===== src/rtl/pipe_pkg.sv =====
// ---------------------------------------------------------------------------
// pipe_pkg - shared definitions for the pipeline stage registers.
//
// Contents:
//   * default widths for data, register index and write-back control
//   * write-back control bit positions (RegWrite, MemtoReg)
//   * mem_wb_t: MEM/WB payload layout at the default widths
//
// Configuration macro used by users of this package: MEM_WB_FWD_EN
// ---------------------------------------------------------------------------
package pipe_pkg;

  localparam int DATA_W_DEF = 32;
  localparam int REG_AW_DEF = 5;
  localparam int WB_W_DEF   = 2;

  // Bit positions inside the write-back control field.
  localparam int WB_REGWRITE = 1;
  localparam int WB_MEMTOREG = 0;

  // Payload order, MSB first: read data, ALU result, destination, control.
  // Parametrised stages use the same field order at their own widths.
  typedef struct packed {
    logic [DATA_W_DEF-1:0] read_data;
    logic [DATA_W_DEF-1:0] alu_result;
    logic [REG_AW_DEF-1:0] write_register;
    logic [WB_W_DEF-1:0]   wb;
  } mem_wb_t;

endpackage


===== src/rtl/pipe_skid_buf.sv =====
// ---------------------------------------------------------------------------
// pipe_skid_buf - two-entry valid/ready skid buffer, generic payload.
//
// Entry M drives the output; entry S absorbs one word when the consumer
// stalls. o_ready is a flop output (no i_ready -> o_ready path).
//
// Ports:
//   i_clk    rising-edge clock
//   i_srst   synchronous active-high reset (clears valids and payload)
//   i_flush  drop both entries at the edge; any accept that cycle is lost
//   i_valid  upstream word present       o_ready  can accept (registered)
//   i_data   upstream payload
//   o_valid  M holds a word               i_ready  downstream consumes
//   o_data   M payload (held after M empties)
// ---------------------------------------------------------------------------
module pipe_skid_buf #(
  parameter int W = 8
) (
  input  logic         i_clk,
  input  logic         i_srst,
  input  logic         i_flush,
  input  logic         i_valid,
  output logic         o_ready,
  input  logic [W-1:0] i_data,
  output logic         o_valid,
  input  logic         i_ready,
  output logic [W-1:0] o_data
);

  logic         r_m_valid;
  logic         r_s_valid;
  logic         r_ready;
  logic [W-1:0] r_m_data;
  logic [W-1:0] r_s_data;

  logic         w_accept;
  logic         w_pop;
  logic         w_m_valid_next;
  logic         w_s_valid_next;
  logic [W-1:0] w_m_data_next;
  logic [W-1:0] w_s_data_next;

  assign w_accept = i_valid & r_ready;
  assign w_pop    = r_m_valid & i_ready;

  always_comb begin
    w_m_valid_next = r_m_valid;
    w_s_valid_next = r_s_valid;
    w_m_data_next  = r_m_data;
    w_s_data_next  = r_s_data;
    if (i_flush) begin
      // Payload is left alone; only the valid bits are dropped.
      w_m_valid_next = 1'b0;
      w_s_valid_next = 1'b0;
    end else if (w_pop) begin
      if (r_s_valid) begin
        // r_ready is low while S is valid, so no accept can collide here.
        w_m_data_next  = r_s_data;
        w_s_valid_next = 1'b0;
      end else if (w_accept) begin
        w_m_data_next = i_data;
      end else begin
        w_m_valid_next = 1'b0;
      end
    end else if (w_accept) begin
      if (r_m_valid) begin
        w_s_valid_next = 1'b1;
        w_s_data_next  = i_data;
      end else begin
        w_m_valid_next = 1'b1;
        w_m_data_next  = i_data;
      end
    end
  end

  always_ff @(posedge i_clk) begin
    if (i_srst) begin
      r_m_valid <= 1'b0;
      r_s_valid <= 1'b0;
      r_ready   <= 1'b1;
      r_m_data  <= '0;
      r_s_data  <= '0;
    end else begin
      r_m_valid <= w_m_valid_next;
      r_s_valid <= w_s_valid_next;
      r_ready   <= !w_s_valid_next;
      r_m_data  <= w_m_data_next;
      r_s_data  <= w_s_data_next;
    end
  end

  assign o_ready = r_ready;
  assign o_valid = r_m_valid;
  assign o_data  = r_m_data;

endmodule


===== src/rtl/mem_wb_stage.sv =====
// ---------------------------------------------------------------------------
// mem_wb_stage - MEM/WB pipeline register with valid/ready handshake,
// two-entry skid buffer, synchronous flush and write-back forwarding.
//
// Ports:
//   clock, startin (sync active-high reset), flush
//   in_valid / in_ready (registered), read_data_input, alu_result_input,
//   write_register_input, WB_input
//   out_valid / out_ready, read_data_output, alu_result_output,
//   write_register_output, WB_output (forced to 0 while out_valid=0)
//   fwd_valid, fwd_reg, fwd_data (combinational from the output entry only)
//
// Configuration: define MEM_WB_FWD_EN to enable the forwarding port;
// otherwise the fwd_* outputs are constant 0. WB_W must be at least 2.
// ---------------------------------------------------------------------------
module mem_wb_stage
  import pipe_pkg::*;
#(
  parameter int DATA_W = DATA_W_DEF,
  parameter int REG_AW = REG_AW_DEF,
  parameter int WB_W   = WB_W_DEF
) (
  input  logic              clock,
  input  logic              startin,
  input  logic              flush,
  input  logic              in_valid,
  output logic              in_ready,
  input  logic [DATA_W-1:0] read_data_input,
  input  logic [DATA_W-1:0] alu_result_input,
  input  logic [REG_AW-1:0] write_register_input,
  input  logic [WB_W-1:0]   WB_input,
  output logic              out_valid,
  input  logic              out_ready,
  output logic [DATA_W-1:0] read_data_output,
  output logic [DATA_W-1:0] alu_result_output,
  output logic [REG_AW-1:0] write_register_output,
  output logic [WB_W-1:0]   WB_output,
  output logic              fwd_valid,
  output logic [REG_AW-1:0] fwd_reg,
  output logic [DATA_W-1:0] fwd_data
);

  // Same field order as pipe_pkg::mem_wb_t, sized by this instance.
  typedef struct packed {
    logic [DATA_W-1:0] read_data;
    logic [DATA_W-1:0] alu_result;
    logic [REG_AW-1:0] write_register;
    logic [WB_W-1:0]   wb;
  } stage_word_t;

  stage_word_t w_in_word;
  stage_word_t w_out_word;

  assign w_in_word = '{read_data:      read_data_input,
                       alu_result:     alu_result_input,
                       write_register: write_register_input,
                       wb:             WB_input};

  pipe_skid_buf #(
    .W($bits(stage_word_t))
  ) u_skid (
    .i_clk   (clock),
    .i_srst  (startin),
    .i_flush (flush),
    .i_valid (in_valid),
    .o_ready (in_ready),
    .i_data  (w_in_word),
    .o_valid (out_valid),
    .i_ready (out_ready),
    .o_data  (w_out_word)
  );

  assign read_data_output      = w_out_word.read_data;
  assign alu_result_output     = w_out_word.alu_result;
  assign write_register_output = w_out_word.write_register;
  // A held-but-invalid entry must never look like a register write.
  assign WB_output             = out_valid ? w_out_word.wb : '0;

`ifdef MEM_WB_FWD_EN
  // Register 0 is hard-wired zero, so writes to it are never forwarded.
  assign fwd_valid = out_valid & WB_output[WB_REGWRITE] &
                     (write_register_output != '0);
  assign fwd_reg   = write_register_output;
  assign fwd_data  = WB_output[WB_MEMTOREG] ? read_data_output : alu_result_output;
`else
  assign fwd_valid = 1'b0;
  assign fwd_reg   = '0;
  assign fwd_data  = '0;
`endif

endmodule


===== config.mk =====
export PLATFORM = asap7
export DESIGN_NAME = mem_wb_stage
export DESIGN_NICKNAME = d
export VERILOG_FILES = /design/src/rtl/pipe_pkg.sv /design/src/rtl/pipe_skid_buf.sv /design/src/rtl/mem_wb_stage.sv
export SDC_FILE = /design/constraint.sdc
export NUM_CORES = 1
export LEC_CHECK = 0
export ABC_AREA = 1
export ABC_CLOCK_PERIOD_IN_PS = 370
export BUFFER_PORTS_ARGS = -buffer_cell BUFx2_ASAP7_75t_R
export CAP_MARGIN = 20
export CORE_AREA = 1.2 1.2 19.8 20
export CORNER = WC
export CTS_CLUSTER_SIZE = 8
export DETAILED_ROUTE_END_ITERATION = 10
export DIE_AREA = 0 0 21 21.2
export GPL_TIMING_DRIVEN = 0
export PLACE_DENSITY = 0.73
export SETUP_SLACK_MARGIN = 15.0
export SLEW_MARGIN = 20
export SYNTH_ARGS = -nofsm -noshare
export SYNTH_HDL_FRONTEND = slang
export SYNTH_SLANG_ARGS = --single-unit

===== constraint.sdc =====
# times in ps, capacitances in fF
create_clock -name clock -period 370 [get_ports clock]
set_input_delay 0 -clock clock [delete_from_list [all_inputs] [get_ports clock]]
set_output_delay 0 -clock clock [all_outputs]
set_load 10 [all_outputs]

==> results of run 1 <==
-- flip-flops by register name, indices dropped and copies added (netlist names) --
signal and count:
u_skid.r_s_valid 1, u_skid.r_s_data 71, u_skid.o_data 71, u_skid.o_ready 1
u_skid.o_valid 1
-- final cells by class --
class	count	area (um2)	area share
Buffer	197	20.88	0.09586
Clock buffer	28	5.919	0.02718
Clock inverter	3	0.2479	0.001138
Inverter	152	7.115	0.03267
Multi-Input combinational cell	654	95.11	0.4367
Sequential cell	145	42.28	0.1941
Tap cell	138	4.024	0.01848
Tie cell	38	1.662	0.007632
Timing Repair Buffer	486	40.30	0.1850
Timing Repair inverter	2	0.2624	0.001205
-- per-layer routing --
layer	vias up	GRT usage	share of wire
M7	-	0	0
M6	0	0	0
M5	0	0.02400	0.034
M4	130	0.02529	0.075
M3	498	0.1936	0.51
M2	5943	0.2099	0.38
M1	4530	-	-
-- worst max-delay path: stages, from the launching register on --
cell and delay [ps]:
DFFHQNx1 83, BUFx12 44, INVx8 14, NAND2x2 23, NOR2x2 25, BUFx6f 37, BUFx12f 35, BUFx12f 28
AO21x1 35, AOI21x1 19
-- cells in the final DEF (no fill, tap or decap), types with 23 or more instances in the layout --
cell / netlist / layout
BUFx10: 0 / 23
AOI21x1: 73 / 73
TIELOx1: 1 / 38
OAI21x1: 143 / 143
NAND2x2: 72 / 72
NAND3x2: 60 / 64
INVx1: 147 / 146
DFFHQNx1: 145 / 145
BUFx12f: 24 / 43
AO21x1: 72 / 72
NAND3x1: 84 / 80
BUFx6f: 8 / 28
NOR2x2: 142 / 144
BUFx2: 148 / 587
-- where the power goes --
| part | switching (mW) | internal, mW | leakage [nW] | total (mW) |
|---|---|---|---|---|
| Sequential | 0.00431 | 0.384 | 382 | 0.389 |
| Clock | 0.149 | 0.266 | 127 | 0.415 |
| Combinational | 0.206 | 0.131 | 2470 | 0.340 |
| Total | 0.359 | 0.781 | 2980 | 1.14 |
-- metrics by stage --
step                TNS (ps)  power (mW)  instances  worst slack, ps
global placement       -2146      0.6817       1471           -35.07
CTS                        0       1.139       1819           0.2816
detailed placement     -2288      0.6829       1471           -37.42
finish                -196.0       1.144       1843           -8.895
global route           -1369       1.172       1843           -19.96
floorplan                  0      0.6319       1186            13.86
-- what timing repair did --
item                       4_1_cts  5_1_grt
gates cloned                    10       13
hold endpoints to repair       145        2
gates resized for setup         58       73
pin swaps                       59       32
hold buffers                   295        2
setup buffers                   12        9
setup endpoints to repair      141      145
-- worst max path at each step --
stage	cells past startpoint	start	slack [ps]	to
6_report	9	u_skid.o_valid	-9	u_skid.r_s_data[23]
5_1_grt	9	u_skid.o_valid	-20	u_skid.r_s_data[22]
4_1_cts	9	u_skid.o_ready	0.3	u_skid.o_data[48]
3_5_place_dp	9	u_skid.r_s_valid	-37	u_skid.o_data[48]
3_3_place_gp	9	u_skid.r_s_valid	-35	u_skid.o_data[43]
2_1_floorplan	9	u_skid.o_ready	14	u_skid.o_data[10]
-- cells by family after synthesis --
group                  after synthesis  synth area share
AOI/OAI and AO/OA                  289            0.1933
DFF                                145            0.2586
other                                1         0.0002675
and+or+nand+nor                    365            0.3844
buffers and inverters              349            0.1635
==> metrics, run 1 <==
status=finished with violations; failing checks=negative setup slack; Netlist cell types=22; hpwl dp=2243 um; setup violators final=53; PD cells=approximately 5300 mW/mm2; Critical Path RT=470 ps; worst r2r src=u_skid.o_valid; Post-synth top cells=BUFx2 (148), INVx1 (147), DFFHQNx1 (145); Post-synth ARST share=0; post-route clock skew=10.45 ps; routed wl M4=255 um; worst reg-to-reg path cell count=9; clk buf depth=2; Final Critical Period=378.9 ps; Clock Sinks=roughly 150; layout cell share with drive strength beyond 1=0.5889; Rel. slew slack=0.4219; FILL cells=~1500; largest net degree at the start of global routing=17; Hold Crit Start=startin; Cell Area, Synth=about 160 um2; reg2reg setup slack=-9 ps; site row count=just under 70; die width=about 21 um; Final Hold Viols=0; post-route cell area=217.8 um2; worst skew pair latency=129 ps; Worst VDD drop=2.571 mV; Die Y=21.20 um; Antenna Nets Post-Route=0; MaxCap Viol Count=0; Worst Setup Start Kind=register; die footprint=445.2 um2; ys flop type=DFFHQNx1; DR WL M3=1730 um; CP Data Arrival Time=479 ps; worst setup margin=-8.895 ps; hold_ws=between 0.01 and 0.015 ps; Yosys reg bits=145; hold path depth=5; htree depth=4; total CTS buffers=17; Core ar.=345.1 um2; Worst Tran Pin Value=185.0 ps; kind of critical path=register to register; hold crit path type=input pin to register; Vias=11100; residual DRC count=0; Nets=approximately 1800; Top-Level Pins=approximately 190; PortBufs=147; vias in the first global route=roughly 11000; worst hold path endpoint=u_skid.r_s_data[38]; fin. max-slew vios=0; GRT overflow=0; Worst Path Max Fanout=5; placed inst area=180.1 um2; final RePlAce weighted congestion=0.5265; synth top area cells=DFFHQNx1 (26%), NOR2x2 (13%), NAND3x2 (11%); most frequent cell after synthesis=BUFx2; RSZ-0062 raised after global routing=yes; Syn Inst Count=1149; Worst R2R End=u_skid.r_s_data[23]; Seq/Total Area, Yosys=0.2586; synth warn=1; area growth from synthesis to layout=33.22%; initial DRC count=116; Ant. Diodes=0; fmax=2639 MHz; routed len/inst=1.838 um; syn avg cell area=approximately 0.14 um2; vias per cell=6.023; crit end category=register; leak pwr=2981 nW; Root Buffer=BUFx4; Clk pin slew, worst setup/hold paths=25 ps; period utilisation layout=1.024; Synth top area share=0.2586; first-pass GRT wire length=5396 um; WL M2=1285 um; Initial Util=0.4738; dominant cell type by area after synthesis=DFFHQNx1; Post-Route WL=~3400 um; GRT Resource Usage Total=0.09336; CTS tree=built; Initial DRT Pass Iterations=3; Util after Layout=0.6312
Note: power is estimated with default switching activity, not from simulation.
==> inputs of run 2 (changes only) <==
--- a/config.mk
+++ b/config.mk
@@ -9,14 +9,16 @@
 export ABC_CLOCK_PERIOD_IN_PS = 370
 export BUFFER_PORTS_ARGS = -buffer_cell BUFx2_ASAP7_75t_R
 export CAP_MARGIN = 20
-export CORE_AREA = 1.2 1.2 19.8 20
+export CORE_AREA = 1 1 19.6 19.8
 export CORNER = WC
 export CTS_CLUSTER_SIZE = 8
 export DETAILED_ROUTE_END_ITERATION = 10
-export DIE_AREA = 0 0 21 21.2
+export DIE_AREA = 0 0 20.6 20.8
 export GPL_TIMING_DRIVEN = 0
 export PLACE_DENSITY = 0.73
+export RECOVER_POWER = 25
 export SETUP_SLACK_MARGIN = 15.0
+export SKIP_CTS_REPAIR_TIMING = 1
 export SLEW_MARGIN = 20
 export SYNTH_ARGS = -nofsm -noshare
 export SYNTH_HDL_FRONTEND = slang
==> metrics, run 2 (synthesized netlist as in run 1, its figures left out) <==
routed len/inst=1.764 um; Critical Path RT=469 ps; residual DRC count=0; FILL cells=1646; site row count=69; Initial Util=0.4738; htree depth=4; fmax=2695 MHz; CP Data Arrival Time=around 470 ps; Worst Path Max Fanout=8; Final Hold Viols=0; CP max stage delay=80 ps; placed inst area=180.1 um2; Post-Route WL=3245 um; kind of critical path=register to register; busiest grt layer=M2; WL M2=1261 um; largest net degree at the start of global routing=17; post-route cell area=between 200 and 250 um2; Worst Tran Pin Value=202.0 ps; area growth from synthesis to layout=32.01%; Ant. Diodes=0; Worst VDD drop=roughly 2.9 mV; vias in the first global route=9252; layout cell share with drive strength beyond 1=0.5881; CP dominant cell by count=BUFx12f; worst skew pair latency=127 ps; Root Buffer=BUFx4; post-route clock skew=8.041 ps; die width=20.60 um; sequential cell area=42.28 um2; CTS tree=built; Clock Sinks=145; crit end category=register; hpwl dp=2183 um; GRT Resource Usage Total=0.08400; die footprint=between 400 and 500 um2; most frequent cells in the layout=BUFx2 (596), INVx1 (146), DFFHQNx1 (145); Initial DRT Pass Iterations=4; Rel. slew slack=0.3689; Worst Setup Start Kind=register; period utilisation layout=1.003; DR WL M3=1677 um; PD cells=5199 mW/mm2; routed wl M4=187 um; failing checks=negative setup slack; clk buf depth=2; Pwr Total=1.122 mW; M4 Track Usage GR=0.02679; Antenna Nets Post-Route=0; hold_ws=10.40 ps; total CTS buffers=17; commonest non-fill, non-tap cell in the layout=BUFx2; leak pwr=2886 nW; fin. max-slew vios=0; Cell Chain, Critical Path=BUFx12, INVx8, NAND2x2, NOR2x2, BUFx6f, BUFx12f, BUFx12f, NAND3x2, AOI21x1; worst setup margin=-1.098 ps; hold crit path type=input pin to register; vias per cell=around 5.9; Die Y=20.80 um; final RePlAce weighted congestion=0.5351; Final Critical Period=between 300 and 400 ps; Core ar.=345.1 um2; GRT overflow=0; setup violators final=1; initial DRC count=approximately 140; MaxCap Viol Count=0; M3 Track Usage GR=0.1654; M2 usage=0.1887; area of the multi-input gates=95.15 um2; PortBufs=147; Clk pin slew, worst setup/hold paths=23 ps; RSZ-0062 raised after global routing=yes; Vias=around 11000; Top-Level Pins=between 150 and 200; first-pass GRT wire length=roughly 4600 um; Nets=1766; status=finished with violations; Crit-path slowest cell=DFFHQNx1
## run 2: cell count changes in the layout (fill, tap and decap cells not counted), sizes merged
cell  previous run  this run
BUF            711       703
INV            157       162
## run 2: layer usage
layer,vias to the layer above,part of all wire
M7,-,0
M6,0,0
M5,0,0.036
M4,133,0.058
M3,428,0.52
M2,5834,0.39
M1,4525,-
## run 2: metrics by stage
stage | worst slack, ps | std cells | utilization | setup TNS [ps]
after global routing | -12.92 | 1840 | 0.6254 | -458.8
after detailed placement | -35.70 | 1471 | 0.5219 | -2283
after floorplan | 13.86 | 1186 | - | 0
after CTS | -37.17 | 1502 | 0.5390 | -2399
after global placement | -33.24 | 1471 | 0.5219 | -2133
final | -1.098 | 1840 | 0.6254 | -1.098
## run 2: path summary, 6_finish.rpt
path                        from                   to  slack, ps  cells past startpoint
max reg2reg       u_skid.o_valid  u_skid.r_s_data[54]         -1                      9
min reg2reg  u_skid.r_s_data[38]  u_skid.r_s_data[38]         97                      2
max               u_skid.o_valid  u_skid.r_s_data[54]         -1                      9
min                      startin  u_skid.r_s_data[38]         10                      5
## run 2: final cells by class
| cell class | instances | area share |
|---|---|---|
| plain buffers | 196 | 0.09695 |
| well taps | 138 | 0.01865 |
| flip-flops and latches | 145 | 0.1959 |
| clock buffers | 23 | 0.02412 |
| repair inverters | 2 | 0.001554 |
| tie cells | 38 | 0.007702 |
| repair buffers | 484 | 0.1780 |
| inverters | 152 | 0.03297 |
| clock inverters | 8 | 0.003243 |
| multi-input cells | 654 | 0.4409 |
## run 2: critical path, delay by kind of cell (launching register included)
kind,cells,cell delay [ps]
AND/OR/NAND/NOR,3,69
buffers and inverters,5,166
flip-flops,1,80
AO/OA/AOI/OAI,1,21
## run 2: power by group
part,leakage [nW],internal [mW],switching (mW)
Sequential,382,0.384,0.00423
Clock,121,0.243,0.153
Combinational,2380,0.129,0.206
==> inputs of run 3 (changes only) <==
--- a/config.mk
+++ b/config.mk
@@ -15,7 +15,7 @@
 export DETAILED_ROUTE_END_ITERATION = 10
 export DIE_AREA = 0 0 20.6 20.8
 export GPL_TIMING_DRIVEN = 0
-export PLACE_DENSITY = 0.73
+export PLACE_DENSITY_LB_ADDON = 0.05
 export RECOVER_POWER = 25
 export SETUP_SLACK_MARGIN = 15.0
 export SKIP_CTS_REPAIR_TIMING = 1
==> metrics, run 3 (synthesized netlist as in run 1, its figures left out) <==
status=finished clean; Non-Filler Instances=roughly 1800; Pwr Total=1.093 mW; placed inst area=about 180 um2; most frequent cells in the layout=BUFx2 (599), INVx1 (146), DFFHQNx1 (145); residual DRC count=0; final RePlAce weighted congestion=0.5398; Clk pwr share=0.338; Rel. slew slack=0.4443; CP Data Arrival Time=464 ps; GRT overflow=0; Antenna Nets Post-Route=0; Post-Route WL=3233 um; Critical Path RT=470 ps; Crit-path slowest cell=DFFHQNx1; Vias=10660; Util after Layout=0.6181; Hold Crit Start=in_valid; Worst R2R End=u_skid.r_s_data[42]; largest net degree at the start of global routing=17; initial DRC count=135; clk buf depth=2; worst reg-to-reg path cell count=8; Ant. Diodes=0; fin. max-slew vios=0; htree depth=4; RSZ-0062 raised after global routing=yes; pre-CTS WS=-28.57 ps; kind of critical path=register to register; Final Critical Period=between 300 and 400 ps; GRT Resource Usage Total=0.08627; post-route clock skew=7.726 ps; Die Y=20.80 um; routed len/inst=1.767 um; Worst Setup Start Kind=register; Initial Util=0.4738; post-route cell area=213.3 um2; setup violators final=0; PortBufs=147; commonest non-fill, non-tap cell in the layout=BUFx2; Core ar.=345.1 um2; switch share=0.3174; Worst Tran Pin Value=177.8 ps; area growth from synthesis to layout=30.46%; Root Buffer=BUFx4; fmax=2745 MHz; MaxCap Viol Count=0; layout cell share with drive strength beyond 1=0.5822; crit end category=register; worst hold path endpoint=u_skid.o_valid; Cell Chain, Critical Path=BUFx12, INVx8, NAND2x2, NOR2x2, BUFx12f, BUFx12f, NAND3x2, AOI21x1; Worst VDD drop=2.777 mV; site row count=69; Placed Cells incl. Taps=about 1500; total CTS buffers=17; worst setup margin=5.638 ps; Cell Int Power=743.0 uW; leak pwr=2811 nW; CTS tree=built; worst r2r src=u_skid.o_valid; Flop pwr share=0.356; vias in the first global route=approximately 9000; hpwl dp=approximately 2200 um; net load switching power=346.8 uW; Clock Sinks=145; period utilisation layout=0.9848; Clk pin slew, worst setup/hold paths=24 ps; reg2reg setup slack=6 ps; Top-Level Pins=187; die footprint=428.5 um2; vias per cell=around 5.8; first-pass GRT wire length=4676 um; hold crit path type=input pin to register; Worst Path Max Fanout=10; worst skew pair latency=126 ps; Initial DRT Pass Iterations=3; PD cells=5123 mW/mm2; hold path depth=7; Final Hold Viols=0; CP max stage delay=81 ps; die width=20.60 um; Nets=1755; CP dominant cell by count=BUFx12f; Comb power frac=0.306
-- run 3: critical path: cells and delay by family, from the launching register on --
kind	cells	cell delay, ps
buffers and inverters	4	154
flip-flops	1	81
AND/OR/NAND/NOR	3	76
AO/OA/AOI/OAI	1	17
-- run 3: metrics by stage --
step	TNS, ps	hold WS, ps
final	0	15.64
after global routing	-501.4	9.973
after CTS	-2005	-87.03
after detailed placement	-1873	52.11
after global placement	-1817	51.83
after floorplan	0	14.22
-- run 3: power groups by stage --
stage	combinational, mW	clock, mW	sequential, mW
floorplan	0.231	0	0.401
global placement	0.282	0	0.401
detailed placement	0.282	0	0.401
CTS	0.282	0.376	0.389
global route	0.348	0.389	0.389
finish	0.334	0.370	0.389
-- run 3: worst max path at each step --
stage                           from             endpoint  slack, ps  depth (start not counted)
finish                u_skid.o_valid  u_skid.r_s_data[42]          6                          8
global route          u_skid.o_valid  u_skid.r_s_data[56]         -8                          8
CTS                 u_skid.r_s_valid    u_skid.o_data[63]        -31                          9
detailed placement  u_skid.r_s_valid     u_skid.o_data[8]        -29                          9
global placement    u_skid.r_s_valid    u_skid.o_data[63]        -28                          9
floorplan             u_skid.o_ready    u_skid.o_data[10]         14                          9
-- run 3: cell type report --
cell class / count / area [um2]
multi-input cells: 654 / 94.43
inverters: 152 / 7.334
fillers: 1871 / 131.8
repair inverters: 1 / 0.1895
repair buffers: 475 / 37.28
clock buffers: 32 / 5.468
well taps: 138 / 4.024
flip-flops and latches: 145 / 42.28
plain buffers: 195 / 20.62
tie cells: 38 / 1.662
-- run 3: per-layer routing --
metal / up-vias / track usage / routed length, um
M6: 0 / 0 / 0
M5: 0 / 0.02849 / 117
M2: 5644 / 0.2123 / 1386
M1: 4510 / - / -
M7: - / 0 / 0
M3: 386 / 0.1574 / 1554
M4: 123 / 0.02481 / 175
